===== src/rtl/bus_pkg.sv =====
// Shared types and helpers for the system-bus arbiter.
// Latency: none (declarations and combinational helpers only).
// Backpressure: not applicable.
// Contents: arbiter state enum, width limits, select-width helper, rr_pick().
package bus_pkg;

  // Upper bound on masters; the picker works on a vector of this width.
  localparam int MAX_MASTERS = 8;
  localparam int MAX_SEL_W   = 3;

  typedef enum logic [1:0] {
    ST_IDLE  = 2'd0,
    ST_OWNED = 2'd1,
    ST_TURN  = 2'd2
  } arb_state_t;

  // Width of a master index; the per-instance MSEL_W is derived from this.
  function automatic int sel_width(input int n);
    return (n > 1) ? $clog2(n) : 1;
  endfunction

  // Winner = first set bit of req searching upward, with wrap, from last+1.
  // Only the low n bits of req take part. Returns 0 when nothing is set.
  function automatic int rr_pick(input logic [MAX_MASTERS-1:0] req,
                                 input int last, input int n);
    int                   pick;
    logic                 found;
    logic [MAX_SEL_W-1:0] cand;
    pick  = 0;
    found = 1'b0;
    for (int k = 1; k <= MAX_MASTERS; k++) begin
      cand = MAX_SEL_W'((last + k) % n);
      if ((k <= n) && !found && req[cand]) begin
        found = 1'b1;
        pick  = int'(cand);
      end
    end
    return pick;
  endfunction

endpackage


===== src/rtl/rr_priority_enc.sv =====
// Masked request picker: round-robin after i_last, or fixed lowest-index-wins.
// Latency: purely combinational.
// Backpressure: none; the caller decides when to act on o_vld/o_idx.
// Ports: i_req/i_mask (N bits), i_last (previous owner) -> o_vld (any eligible),
//        o_idx (winning index).
module rr_priority_enc
  import bus_pkg::*;
#(
  parameter int N       = 2,
  parameter bit RR_MODE = 1'b1,
  parameter int SW      = 1
) (
  input  logic [N-1:0]  i_req,
  input  logic [N-1:0]  i_mask,
  input  logic [SW-1:0] i_last,
  output logic          o_vld,
  output logic [SW-1:0] o_idx
);

  logic [N-1:0]           w_elig;
  logic [MAX_MASTERS-1:0] w_elig_ext;
  int                     w_start;

  assign w_elig     = i_req & ~i_mask;
  assign w_elig_ext = MAX_MASTERS'(w_elig);

  // Fixed priority is the same search started just after the top index,
  // so it always begins at master 0.
  assign w_start = RR_MODE ? int'(i_last) : (N - 1);

  assign o_vld = |w_elig;
  assign o_idx = SW'(rr_pick(w_elig_ext, w_start, N));

endmodule


===== src/rtl/bus_arbiter.sv =====
// Shared-bus arbiter: one-hot grant to one of NUM_MASTERS, turnaround cycle, grant watchdog.
// Latency: request sampled in IDLE -> registered grant one cycle later; one idle cycle between owners.
// Backpressure: owner keeps i_breq high for its whole transaction; others simply wait, no pre-emption.
// Ports: i_clk, i_rstn (sync, active low), i_breq -> o_bgrant, o_msel, o_bus_busy,
//        o_timeout_err (1-cycle pulse), o_err_master (held until next timeout).
module bus_arbiter
  import bus_pkg::*;
#(
  parameter int NUM_MASTERS    = 2,
  parameter bit RR_MODE        = 1'b1,
  parameter int TIMEOUT_CYCLES = 256,
  localparam int MSEL_W        = sel_width(NUM_MASTERS)
) (
  input  logic                   i_clk,
  input  logic                   i_rstn,
  input  logic [NUM_MASTERS-1:0] i_breq,
  output logic [NUM_MASTERS-1:0] o_bgrant,
  output logic [MSEL_W-1:0]      o_msel,
  output logic                   o_bus_busy,
  output logic                   o_timeout_err,
  output logic [MSEL_W-1:0]      o_err_master
);

  localparam bit WDOG_EN = (TIMEOUT_CYCLES != 0);
  localparam int CNT_W   = WDOG_EN ? $clog2(TIMEOUT_CYCLES + 1) : 1;

  localparam logic [CNT_W-1:0]  CNT_LAST = WDOG_EN ? CNT_W'(TIMEOUT_CYCLES - 1) : '0;
  localparam logic [CNT_W-1:0]  CNT_MAX  = '1;
  localparam logic [MSEL_W-1:0] LAST_RST = MSEL_W'(NUM_MASTERS - 1);

  arb_state_t             r_state;
  logic [NUM_MASTERS-1:0] r_bgrant;
  logic                   r_bus_busy;
  logic [MSEL_W-1:0]      r_msel;
  logic [MSEL_W-1:0]      r_last_owner;
  logic [CNT_W-1:0]       r_cnt;
  logic [NUM_MASTERS-1:0] r_mask;
  logic                   r_timeout_err;
  logic [MSEL_W-1:0]      r_err_master;

  logic                   w_win_vld;
  logic [MSEL_W-1:0]      w_win_idx;
  logic [NUM_MASTERS-1:0] w_win_onehot;
  logic                   w_owner_req;
  logic                   w_expired;

  rr_priority_enc #(
    .N       (NUM_MASTERS),
    .RR_MODE (RR_MODE),
    .SW      (MSEL_W)
  ) u_pick (
    .i_req  (i_breq),
    .i_mask (r_mask),
    .i_last (r_last_owner),
    .o_vld  (w_win_vld),
    .o_idx  (w_win_idx)
  );

  assign w_win_onehot = NUM_MASTERS'(1) << w_win_idx;

  // While OWNED, r_msel is the owner.
  assign w_owner_req = i_breq[r_msel];
  assign w_expired   = WDOG_EN && (r_cnt == CNT_LAST);

  always_ff @(posedge i_clk) begin
    if (!i_rstn) begin
      r_state       <= ST_IDLE;
      r_bgrant      <= '0;
      r_bus_busy    <= 1'b0;
      r_msel        <= '0;
      r_last_owner  <= LAST_RST;
      r_cnt         <= '0;
      r_mask        <= '0;
      r_timeout_err <= 1'b0;
      r_err_master  <= '0;
    end else begin
      r_timeout_err <= 1'b0;
      // A mask bit only survives while its master keeps requesting.
      r_mask        <= r_mask & i_breq;

      case (r_state)
        ST_IDLE: begin
          if (w_win_vld) begin
            r_bgrant     <= w_win_onehot;
            r_bus_busy   <= 1'b1;
            r_msel       <= w_win_idx;
            r_last_owner <= w_win_idx;
            r_cnt        <= '0;
            r_state      <= ST_OWNED;
          end
        end

        ST_OWNED: begin
          // A voluntary release takes precedence over an expiry on the same cycle.
          if (!w_owner_req) begin
            r_bgrant   <= '0;
            r_bus_busy <= 1'b0;
            r_state    <= ST_TURN;
          end else if (w_expired) begin
            r_bgrant      <= '0;
            r_bus_busy    <= 1'b0;
            r_timeout_err <= 1'b1;
            r_err_master  <= r_msel;
            // r_bgrant is the owner's one-hot; lock it out until it drops breq.
            r_mask        <= (r_mask & i_breq) | r_bgrant;
            r_state       <= ST_TURN;
          end else if (r_cnt != CNT_MAX) begin
            r_cnt <= r_cnt + CNT_W'(1);
          end
        end

        ST_TURN: begin
          r_state <= ST_IDLE;
        end

        default: begin
          r_state <= ST_IDLE;
        end
      endcase
    end
  end

  assign o_bgrant      = r_bgrant;
  assign o_msel        = r_msel;
  assign o_bus_busy    = r_bus_busy;
  assign o_timeout_err = r_timeout_err;
  assign o_err_master  = r_err_master;

  a_grant_onehot : assert property (@(posedge i_clk) disable iff (!i_rstn) $onehot0(r_bgrant));
  a_busy_match   : assert property (@(posedge i_clk) disable iff (!i_rstn) r_bus_busy == (|r_bgrant));

endmodule


===== config.mk =====
export PLATFORM = asap7
export DESIGN_NAME = bus_arbiter
export DESIGN_NICKNAME = d
export VERILOG_FILES = /design/src/rtl/bus_pkg.sv /design/src/rtl/rr_priority_enc.sv /design/src/rtl/bus_arbiter.sv
export SDC_FILE = /design/constraint.sdc
export NUM_CORES = 1
export LEC_CHECK = 0
export ABC_CLOCK_PERIOD_IN_PS = 900
export BUFFER_PORTS_ARGS = -buffer_cell BUFx2_ASAP7_75t_R
export CELL_PAD_IN_SITES_DETAIL_PLACEMENT = 0
export CELL_PAD_IN_SITES_GLOBAL_PLACEMENT = 1
export CORE_AREA = 2 2 8.2 8.4
export CORNER = WC
export CTS_CLUSTER_DIAMETER = 50
export DETAILED_ROUTE_END_ITERATION = 8
export DIE_AREA = 0 0 10.2 10.4
export HOLD_SLACK_MARGIN = 8.0
export PLACE_DENSITY = 0.77
export REMOVE_ABC_BUFFERS = 1
export SYNTH_ARGS = -nofsm -noshare
export SYNTH_HDL_FRONTEND = slang
export SYNTH_SLANG_ARGS = --single-unit

===== constraint.sdc =====
# times in ps, capacitances in fF
create_clock -name i_clk -period 900 [get_ports i_clk]
set_input_delay 0 -clock i_clk [delete_from_list [all_inputs] [get_ports i_clk]]
set_output_delay 0 -clock i_clk [all_outputs]
set_load 3 [all_outputs]

==> reports/results.ini, run 1 <==
[run_status]
outcome = finished, final reports clean

[die]
die_y_microns = 10.4
dieArea_sq_um = 106
core_sq_um = 37.9
rows = 23
start_util = 0.371
floorplan.die.width_microns = 10.2
io_pins = 10

[routing]
wl_per_cell_microns = 1.42
avgViaCountPerCell = 5.67
detail_route.drc_violations = 0
wl_microns = 242
ant_nets = 0
vias = 964
firstDrtPassIters = 2
drt_iter0_drc = 8

[placement]
placed_area_sq_um = 15.8
dp_slack_ps = 487
io_buffers = 9
place_hpwl_microns = 182
gp_congestion = 0.477

[cts]
cts_resized = 0
clk_pin_slew_ps = 52
cts_sinks = 20
cts_hold_buf = 7
postCtsSetupBuffers = 0
cts_buffers = 3
cts_buffer_depth = 2
clock_latency_ps = 72
h-tree-depth = 1
cts_root_buf = BUFx2
cts_tree = done

[yosys]
synth-seq-cells = 20
async_reset_ff_frac = 0
ys_top_cells_by_count = DFFHQNx1 (20), INVx1 (11), AND3x1 (10)
synth_top_area_cell = DFFHQNx1
synth_top_area_share = 0.415
synth_most_common_cell = DFFHQNx1
synth_cell_type_count = 25
ys.flop_type = DFFHQNx1
synth.area.top_cells = DFFHQNx1 (41%), AND3x1 (6.2%), AND2x2 (5.6%)
synth_cells = 106
syn_area_per_cell_sq_um = 0.133
syn_area_sq_um = 14.1
ys_seq_area_frac = 0.415
ys_warn_count = 1

[sta]
finalClockSkew_ps = 9.19
tightest_slew_ps = 88.8
maxSlewHeadroom = 0.723
finalSetupViolCount = 0
drv_slew = 0
period_needed_ps = 417
rsz0062_at_grt = no
whs_ps = 21.4
min_period_over_period = 0.463
setup_tns_ps = 0
hold_violations = 0
fmax_mhz = 2400
setup_slack_ps = 483

[setup_path]
cp.required_ps = 953
cp-startpoint = r_cnt[0]$_SDFFE_PN0P_
arrival_ps = 470
crit_path_max_fanout = 6
cp-end-kind = flip-flop
r2r_start = r_cnt[0]$_SDFFE_PN0P_
critPathLaunchType = flip-flop
crit_type = reg2reg

[global_route]
grt_pass1_vias = 896
grt_max_degree = 13
grt_overflow = 0
gr-usage-all-layers = 0.0287
grt_pass1_wl_microns = 396

[cells_and_area]
multiInputGateArea_sq_um = 7.48
diodes = 0
final_nets = 129
ff_latch_area_sq_um = 5.83
design_area_sq_um = 16.7
area_growth_pct = 18.3
fillers = 201
drive_above_1_share = 0.403

[power_and_ir_drop]
peakVddDrop_mv = 0.883
p_leak_uw = 0.188
cellPowerDensity_nw_per_um2 = 2440
total_power_uw = 40.6

[flow_run]
cap_violations = 0

[worst_hold_path]
hp-class = in2reg
min_from = i_rstn

## final cells by class
type                       count  share of cell area
clock buffer                   3              0.0131
clock inverter                 1             0.00438
inverter                      12              0.0324
multi-input combinational     72               0.449
sequential                    20               0.350
tap                           46              0.0806
timing repair buffer          16              0.0701
## placed cells by master (no fill, tap or decap), types with 3 or more instances in the layout
cell type	n
NOR2x1	4
OR2x2	4
OR3x1	9
OAI21x1	3
AND2x2	9
AO21x1	3
BUFx2	19
OR4x2	3
DFFHQNx1	20
NAND2x1	4
OA21x2	6
AND3x1	10
INVx1	11
AOI21x1	3
## per-stage QoR
step                      utilization  std cells
after CTS                       0.439        170
after global routing            0.439        170
after floorplan                     -        104
final                           0.439        170
after global placement          0.418        159
after detailed placement        0.418        159
## per-layer routing
layer | GRT usage | wire length (microns) | up-vias
M2 | 0.0634 | 100 | 518
M7 | 0 | 0 | -
M6 | 0 | 0 | 0
M3 | 0.0551 | 118 | 36
M4 | 0.0160 | 17 | 7
M5 | 0.00577 | 5 | 0
M1 | - | - | 403
## worst max-delay path, stage by stage, from the launching register on
cell and delay, ps:
DFFHQNx1 113, OR4x2 87, OR2x2 48, OR4x2 87
NAND2x1 23, OA211x2 41
## power breakdown
part           internal [uW]  switching (uW)  total [uW]  leakage [uW]
Combinational           3.54            4.32        7.98         0.132
Sequential              21.9           0.881        22.8        0.0526
Clock                   3.08            6.69        9.77       0.00389
Total                   28.5            11.9        40.6         0.188
## cells by family after synthesis
family,synth area share
and+or+nand+nor,0.322
AOI/OAI and AO/OA,0.187
DFF,0.415
buffers and inverters,0.0539
xor gates and xnor gates,0.0228
## worst paths after layout
path | to | slack (ps) | depth (start not counted)
setup / recovery | o_err_master$_SDFFE_PN0P_ | 483 | 5
hold / removal | o_msel$_SDFFE_PN0P_ | 21 | 4
setup reg to reg | o_err_master$_SDFFE_PN0P_ | 483 | 5
hold reg to reg | r_cnt[8]$_SDFFE_PN0P_ | 92 | 2
## sequential cells by signal (all words and copies together) (netlist names)
signal         cells
r_state            2
o_msel             1
r_mask             2
r_last_owner       1
o_err_master       1
o_timeout_err      1
o_bgrant           2
o_bus_busy         1
r_cnt              9
Power figures use the tool's default switching activity.
==> run 2: changes to the inputs <==
ABC_CLOCK_PERIOD_IN_PS = 391   (was 900)
clock period = 391 ps   (was 900 ps; I/O delays follow)
==> run 2 against run 1 <==
Cell area rose by 6.0%. Global-route usage rose by 0.16 points. Sequential power up 130%. Setup slack worse by 480 ps. Flip-flop and latch count unchanged. Maximum frequency is 8.3% higher. Clock power grew to 2.5 times the previous value. Hold slack worse by 11 ps. Total power rose by 140%. Highest routed layer unchanged.
==> reports/results.ini, run 2 (synthesis gave the netlist of run 1 again) <==
[setup_path]
cp-end-kind = flip-flop
cp.buffers_inverters = 0
rr_worst_depth = 5
slowest_delay_ps = 91
critPathLaunchType = flip-flop
crit_chain = OR4x2, OR2x2, OR4x2, NAND2x1, OA211x2
crit_type = reg2reg
worst-path-stages = 5
crit_path_frequent_cell = OR4x2
arrival_ps = 436
crit_path_max_fanout = 5
cp_slowest_cell = DFFHQNx1
crit_family = simple AND/OR/NAND/NOR gates
cp.required_ps = 442

[worst_hold_path]
hold_depth = 5
hp-class = in2reg

[cts]
h-tree-depth = 1
cts_root_buf = BUFx2
clock_latency_ps = 70
cts_buffers = 3
cts_tree = done
cts_sinks = 20
clk_pin_slew_ps = 56
cts_buffer_depth = 2

[routing]
avgViaCountPerCell = 5.69
wl_per_cell_microns = 1.41
ant_nets = 0
drt_iter0_drc = 29
firstDrtPassIters = 2
wl_microns = 257
detail_route.drc_violations = 0
vias = 1036

[sta]
finalClockSkew_ps = 8.05
tightest_slew_ps = 83.6
finalSetupViolCount = 0
period_needed_ps = 385
hold_violations = 0
setup_tns_ps = 0
rsz0062_at_grt = yes
fmax_mhz = 2600
maxSlewHeadroom = 0.739
whs_ps = 10.6
setup_slack_ps = 5.98
min_period_over_period = 0.985
drv_slew = 0

[cells_and_area]
diodes = 0
design_area_sq_um = 17.6
final_cell_mix = BUFx2 (30), DFFHQNx1 (20), INVx1 (11)
area_growth_pct = 25.4
largest-register = r_cnt
final_common_cell = BUFx2
largest_register_ffs = 9
stdcell_count = 182
multiInputGateArea_sq_um = 7.54
drive_above_1_share = 0.463
final_nets = 141
ff_latch_area_sq_um = 5.83
fillers = 200

[placement]
io_buffers = 9
gp_congestion = 0.473
placed_cells = 169
dp_slack_ps = 4.59
place_hpwl_microns = 192
placed_area_sq_um = 16.6

[flow_run]
cap_violations = 0

[power_and_ir_drop]
peakVddDrop_mv = 1.65
cellPowerDensity_nw_per_um2 = 5450
p_leak_uw = 0.208

[die]
floorplan.die.width_microns = 10.2
core_sq_um = 37.9
die_y_microns = 10.4
start_util = 0.371
io_pins = 10
rows = 23
dieArea_sq_um = 106

[global_route]
gr-usage-all-layers = 0.0303
grt_overflow = 0
grt_pass1_vias = 906
grt_pass1_wl_microns = 416
grt_max_degree = 12

[run_status]
outcome = finished, final reports clean

-- run 2: worst paths after layout --
check,from,endpoint,slack (ps)
worst min register to register,r_cnt[8]$_SDFFE_PN0P_,r_cnt[8]$_SDFFE_PN0P_,93
worst max register to register,r_cnt[0]$_SDFFE_PN0P_,o_err_master$_SDFFE_PN0P_,6
worst max-delay path,r_cnt[0]$_SDFFE_PN0P_,o_err_master$_SDFFE_PN0P_,6
worst min-delay path,i_breq[0],r_mask[0]$_SDFF_PN0_,11
-- run 2: power by group --
part           leakage [uW]  internal [uW]  switching [uW]  total, uW
clock network       0.00471           9.80            14.7       24.5
logic                 0.151           8.92            10.9       19.9
registers            0.0526           50.3            1.36       51.7
-- run 2: cell type report --
type / instances / area share
clock buffer: 4 / 0.0190
inverter: 12 / 0.0306
multi-input combinational: 72 / 0.427
sequential: 20 / 0.331
tap: 46 / 0.0760
timing repair buffer: 28 / 0.117
-- run 2: tightest hold or removal path, stage by stage --
cell and delay, ps:
BUFx2 23, BUFx2 32, INVx1 16, OAI22x1 12
AND2x2 27
-- run 2: timing repair --
action                                 4_1_cts  5_1_grt
endpoints found under the hold margin       14        0
hold buffers                                 5        0
resized for setup                            0        1
setup buffers                                1        3
setup endpoints to repair                    1        3
pin swaps                                    1        3
-- run 2: layer usage --
| metal | routed length, microns | GRT usage | part of all wire | vias up |
|---|---|---|---|---|
| M5 | 8 | 0.00770 | 0.031 | 0 |
| M4 | 22 | 0.0172 | 0.086 | 12 |
| M2 | 102 | 0.0678 | 0.40 | 545 |
| M7 | 0 | 0 | 0 | - |
| M6 | 0 | 0 | 0 | 0 |
| M3 | 124 | 0.0560 | 0.48 | 52 |
| M1 | - | - | - | 427 |
-- run 2: metrics by stage --
stage               utilization  power, uW
floorplan                     -       68.0
global placement          0.437       73.1
detailed placement        0.437       73.2
CTS                       0.458       96.7
global route              0.466       99.4
finish                    0.466       96.1
==> run 3: changes to the inputs <==
CORE_AREA = 2 2 8.3 8.5   (was 2 2 8.2 8.4)
DIE_AREA = 0 0 10.3 10.5   (was 0 0 10.2 10.4)
PLACE_DENSITY = 0.75   (was 0.77)
SYNTH_HIERARCHICAL = 1   (was unset)
SYNTH_MINIMUM_KEEP_SIZE = 0   (was unset)
==> run 3 against run 2 <==
Setup slack gained 17 ps. Synthesized cell count is the same. Wire length shrank 8.2%. Die area grew 2.0%. Combinational power shrank 11%. Critical endpoint is now r_state[1]$_SDFFE_PN0P_. Sequential share of layout area grew 1.3 points.
==> reports/results.ini, run 3 <==
[run_status]
outcome = finished, final reports clean

[cells_and_area]
diodes = 0
fillers = 196
largest_register_ffs = 9
final_nets = 132
drive_above_1_share = 0.433
multiInputGateArea_sq_um = 6.93
final_cell_mix = BUFx2 (26), DFFHQNx1 (20), INVx1 (17)
largest-register = r_cnt
stdcell_count = 173
area_growth_pct = 19.0
final_common_cell = BUFx2
ff_latch_area_sq_um = 5.83

[setup_path]
cp.required_ps = 439
crit_path_max_fanout = 8
cp-end-kind = flip-flop
arrival_ps = 417
rr_worst_depth = 5
crit_type = reg2reg
critPathLaunchType = flip-flop

[yosys]
ys.flop_type = DFFHQNx1
syn_area_per_cell_sq_um = 0.135
ys_seq_area_frac = 0.409
synth-seq-cells = 20
synth_cell_type_count = 33
synth_most_common_cell = DFFHQNx1
synth_top_area_cell = DFFHQNx1
ys_top_cells_by_count = DFFHQNx1 (20), INVx1 (17), AND2x2 (7), NAND2x1 (7)
syn_area_sq_um = 14.3
async_reset_ff_frac = 0
ys_warn_count = 33
synth_cells = 106
synth_top_area_share = 0.409
synth.area.top_cells = DFFHQNx1 (41%), INVx1 (5.2%), AND2x2 (4.3%)

[placement]
io_buffers = 9
place_hpwl_microns = 178
gp_congestion = 0.496
dp_slack_ps = 29.8
placed_cells = 161

[sta]
finalClockSkew_ps = 5.79
period_needed_ps = 368
tightest_slew_ps = 98.4
hold_violations = 0
finalSetupViolCount = 0
fmax_mhz = 2720
rsz0062_at_grt = no
whs_ps = 16.2
min_period_over_period = 0.942
setup_slack_ps = 22.7
setup_tns_ps = 0
maxSlewHeadroom = 0.693
drv_slew = 0

[die]
rows = 23
floorplan.die.width_microns = 10.3
die_y_microns = 10.5
core_sq_um = 38.6
io_pins = 10
start_util = 0.370
dieArea_sq_um = 108

[routing]
avgViaCountPerCell = 5.42
vias = 938
wl_microns = 236
wl_per_cell_microns = 1.36
drt_iter0_drc = 8
detail_route.drc_violations = 0
firstDrtPassIters = 2
ant_nets = 0

[cts]
cts_buffers = 3
clk_pin_slew_ps = 53
cts_sinks = 20
cts_resized = 0
clock_latency_ps = 68
cts_tree = done
cts_root_buf = BUFx2
cts_buffer_depth = 2
h-tree-depth = 1
postCtsSetupBuffers = 0

[global_route]
grt_max_degree = 12
grt_pass1_wl_microns = 410
grt_pass1_vias = 886
grt_overflow = 0
gr-usage-all-layers = 0.0283

[worst_hold_path]
hold_depth = 3
hp-class = in2reg

[flow_run]
cap_violations = 0

[power_and_ir_drop]
p_leak_uw = 0.200
cellPowerDensity_nw_per_um2 = 5550
total_power_uw = 94.3
peakVddDrop_mv = 1.70

## run 3: cell count changes after synthesis, sizes merged, moves of 3 or more
cell	delta
AND3	-6
NAND2	+3
BUF	+4
AND4	+5
XNOR2	+4
OA21	-3
INV	+7
OR3	-9
OR2	-3
## run 3: timing repair
item | CTS | global route
hold buffers | 8 | 0
endpoints found under the setup margin | 0 | 0
endpoints found under the hold margin | 14 | 0
## run 3: metrics by stage
stage | area, sq um | utilization
3_3_place_gp | 16.1 | 0.416
5_1_grt | 17.0 | 0.440
3_5_place_dp | 16.1 | 0.416
6_report | 17.0 | 0.440
2_1_floorplan | 13.6 | -
4_1_cts | 17.0 | 0.440
## run 3: area by class of cell
class	count	share of cell area
inverter	19	0.0507
multi-input combinational	61	0.408
tap	46	0.0790
sequential	20	0.344
clock buffer	4	0.0198
timing repair buffer	23	0.0988
## run 3: layer usage
metal  wire, microns  GRT usage
M7                 0          0
M6                 0          0
M5                 0    0.00344
M4                11     0.0128
M3               105     0.0515
M2               117     0.0694
## run 3: where the power goes
part	switching, uW	leakage [uW]	internal (uW)	total [uW]
sequential	1.90	0.0527	50.5	52.4
combinational	10.2	0.143	7.36	17.7
clock	14.4	0.00471	9.80	24.2
## run 3: worst max-delay path: stages (launching register included)
cell and delay [ps]:
DFFHQNx1 106, AND2x2 44, AO21x1 61, NAND2x1 55
AO21x1 42, AND3x1 38
## run 3: worst paths after layout
| path | start | endpoint | slack [ps] |
|---|---|---|---|
| max | o_msel$_SDFFE_PN0P_ | r_state[1]$_SDFFE_PN0P_ | 23 |
| min | i_rstn | o_timeout_err$_SDFF_PN0_ | 16 |
| max reg2reg | o_msel$_SDFFE_PN0P_ | r_state[1]$_SDFFE_PN0P_ | 23 |
| min reg2reg | o_bgrant[1]$_SDFFE_PN0P_ | o_bgrant[1]$_SDFFE_PN0P_ | 78 |
## run 3: kinds of logic after synthesis
group	after synthesis	synth area share
xor gates and xnor gates	4	0.0460
buffers and inverters	25	0.105
DFF	20	0.409
and+or+nand+nor	35	0.261
AOI/OAI and AO/OA	22	0.179
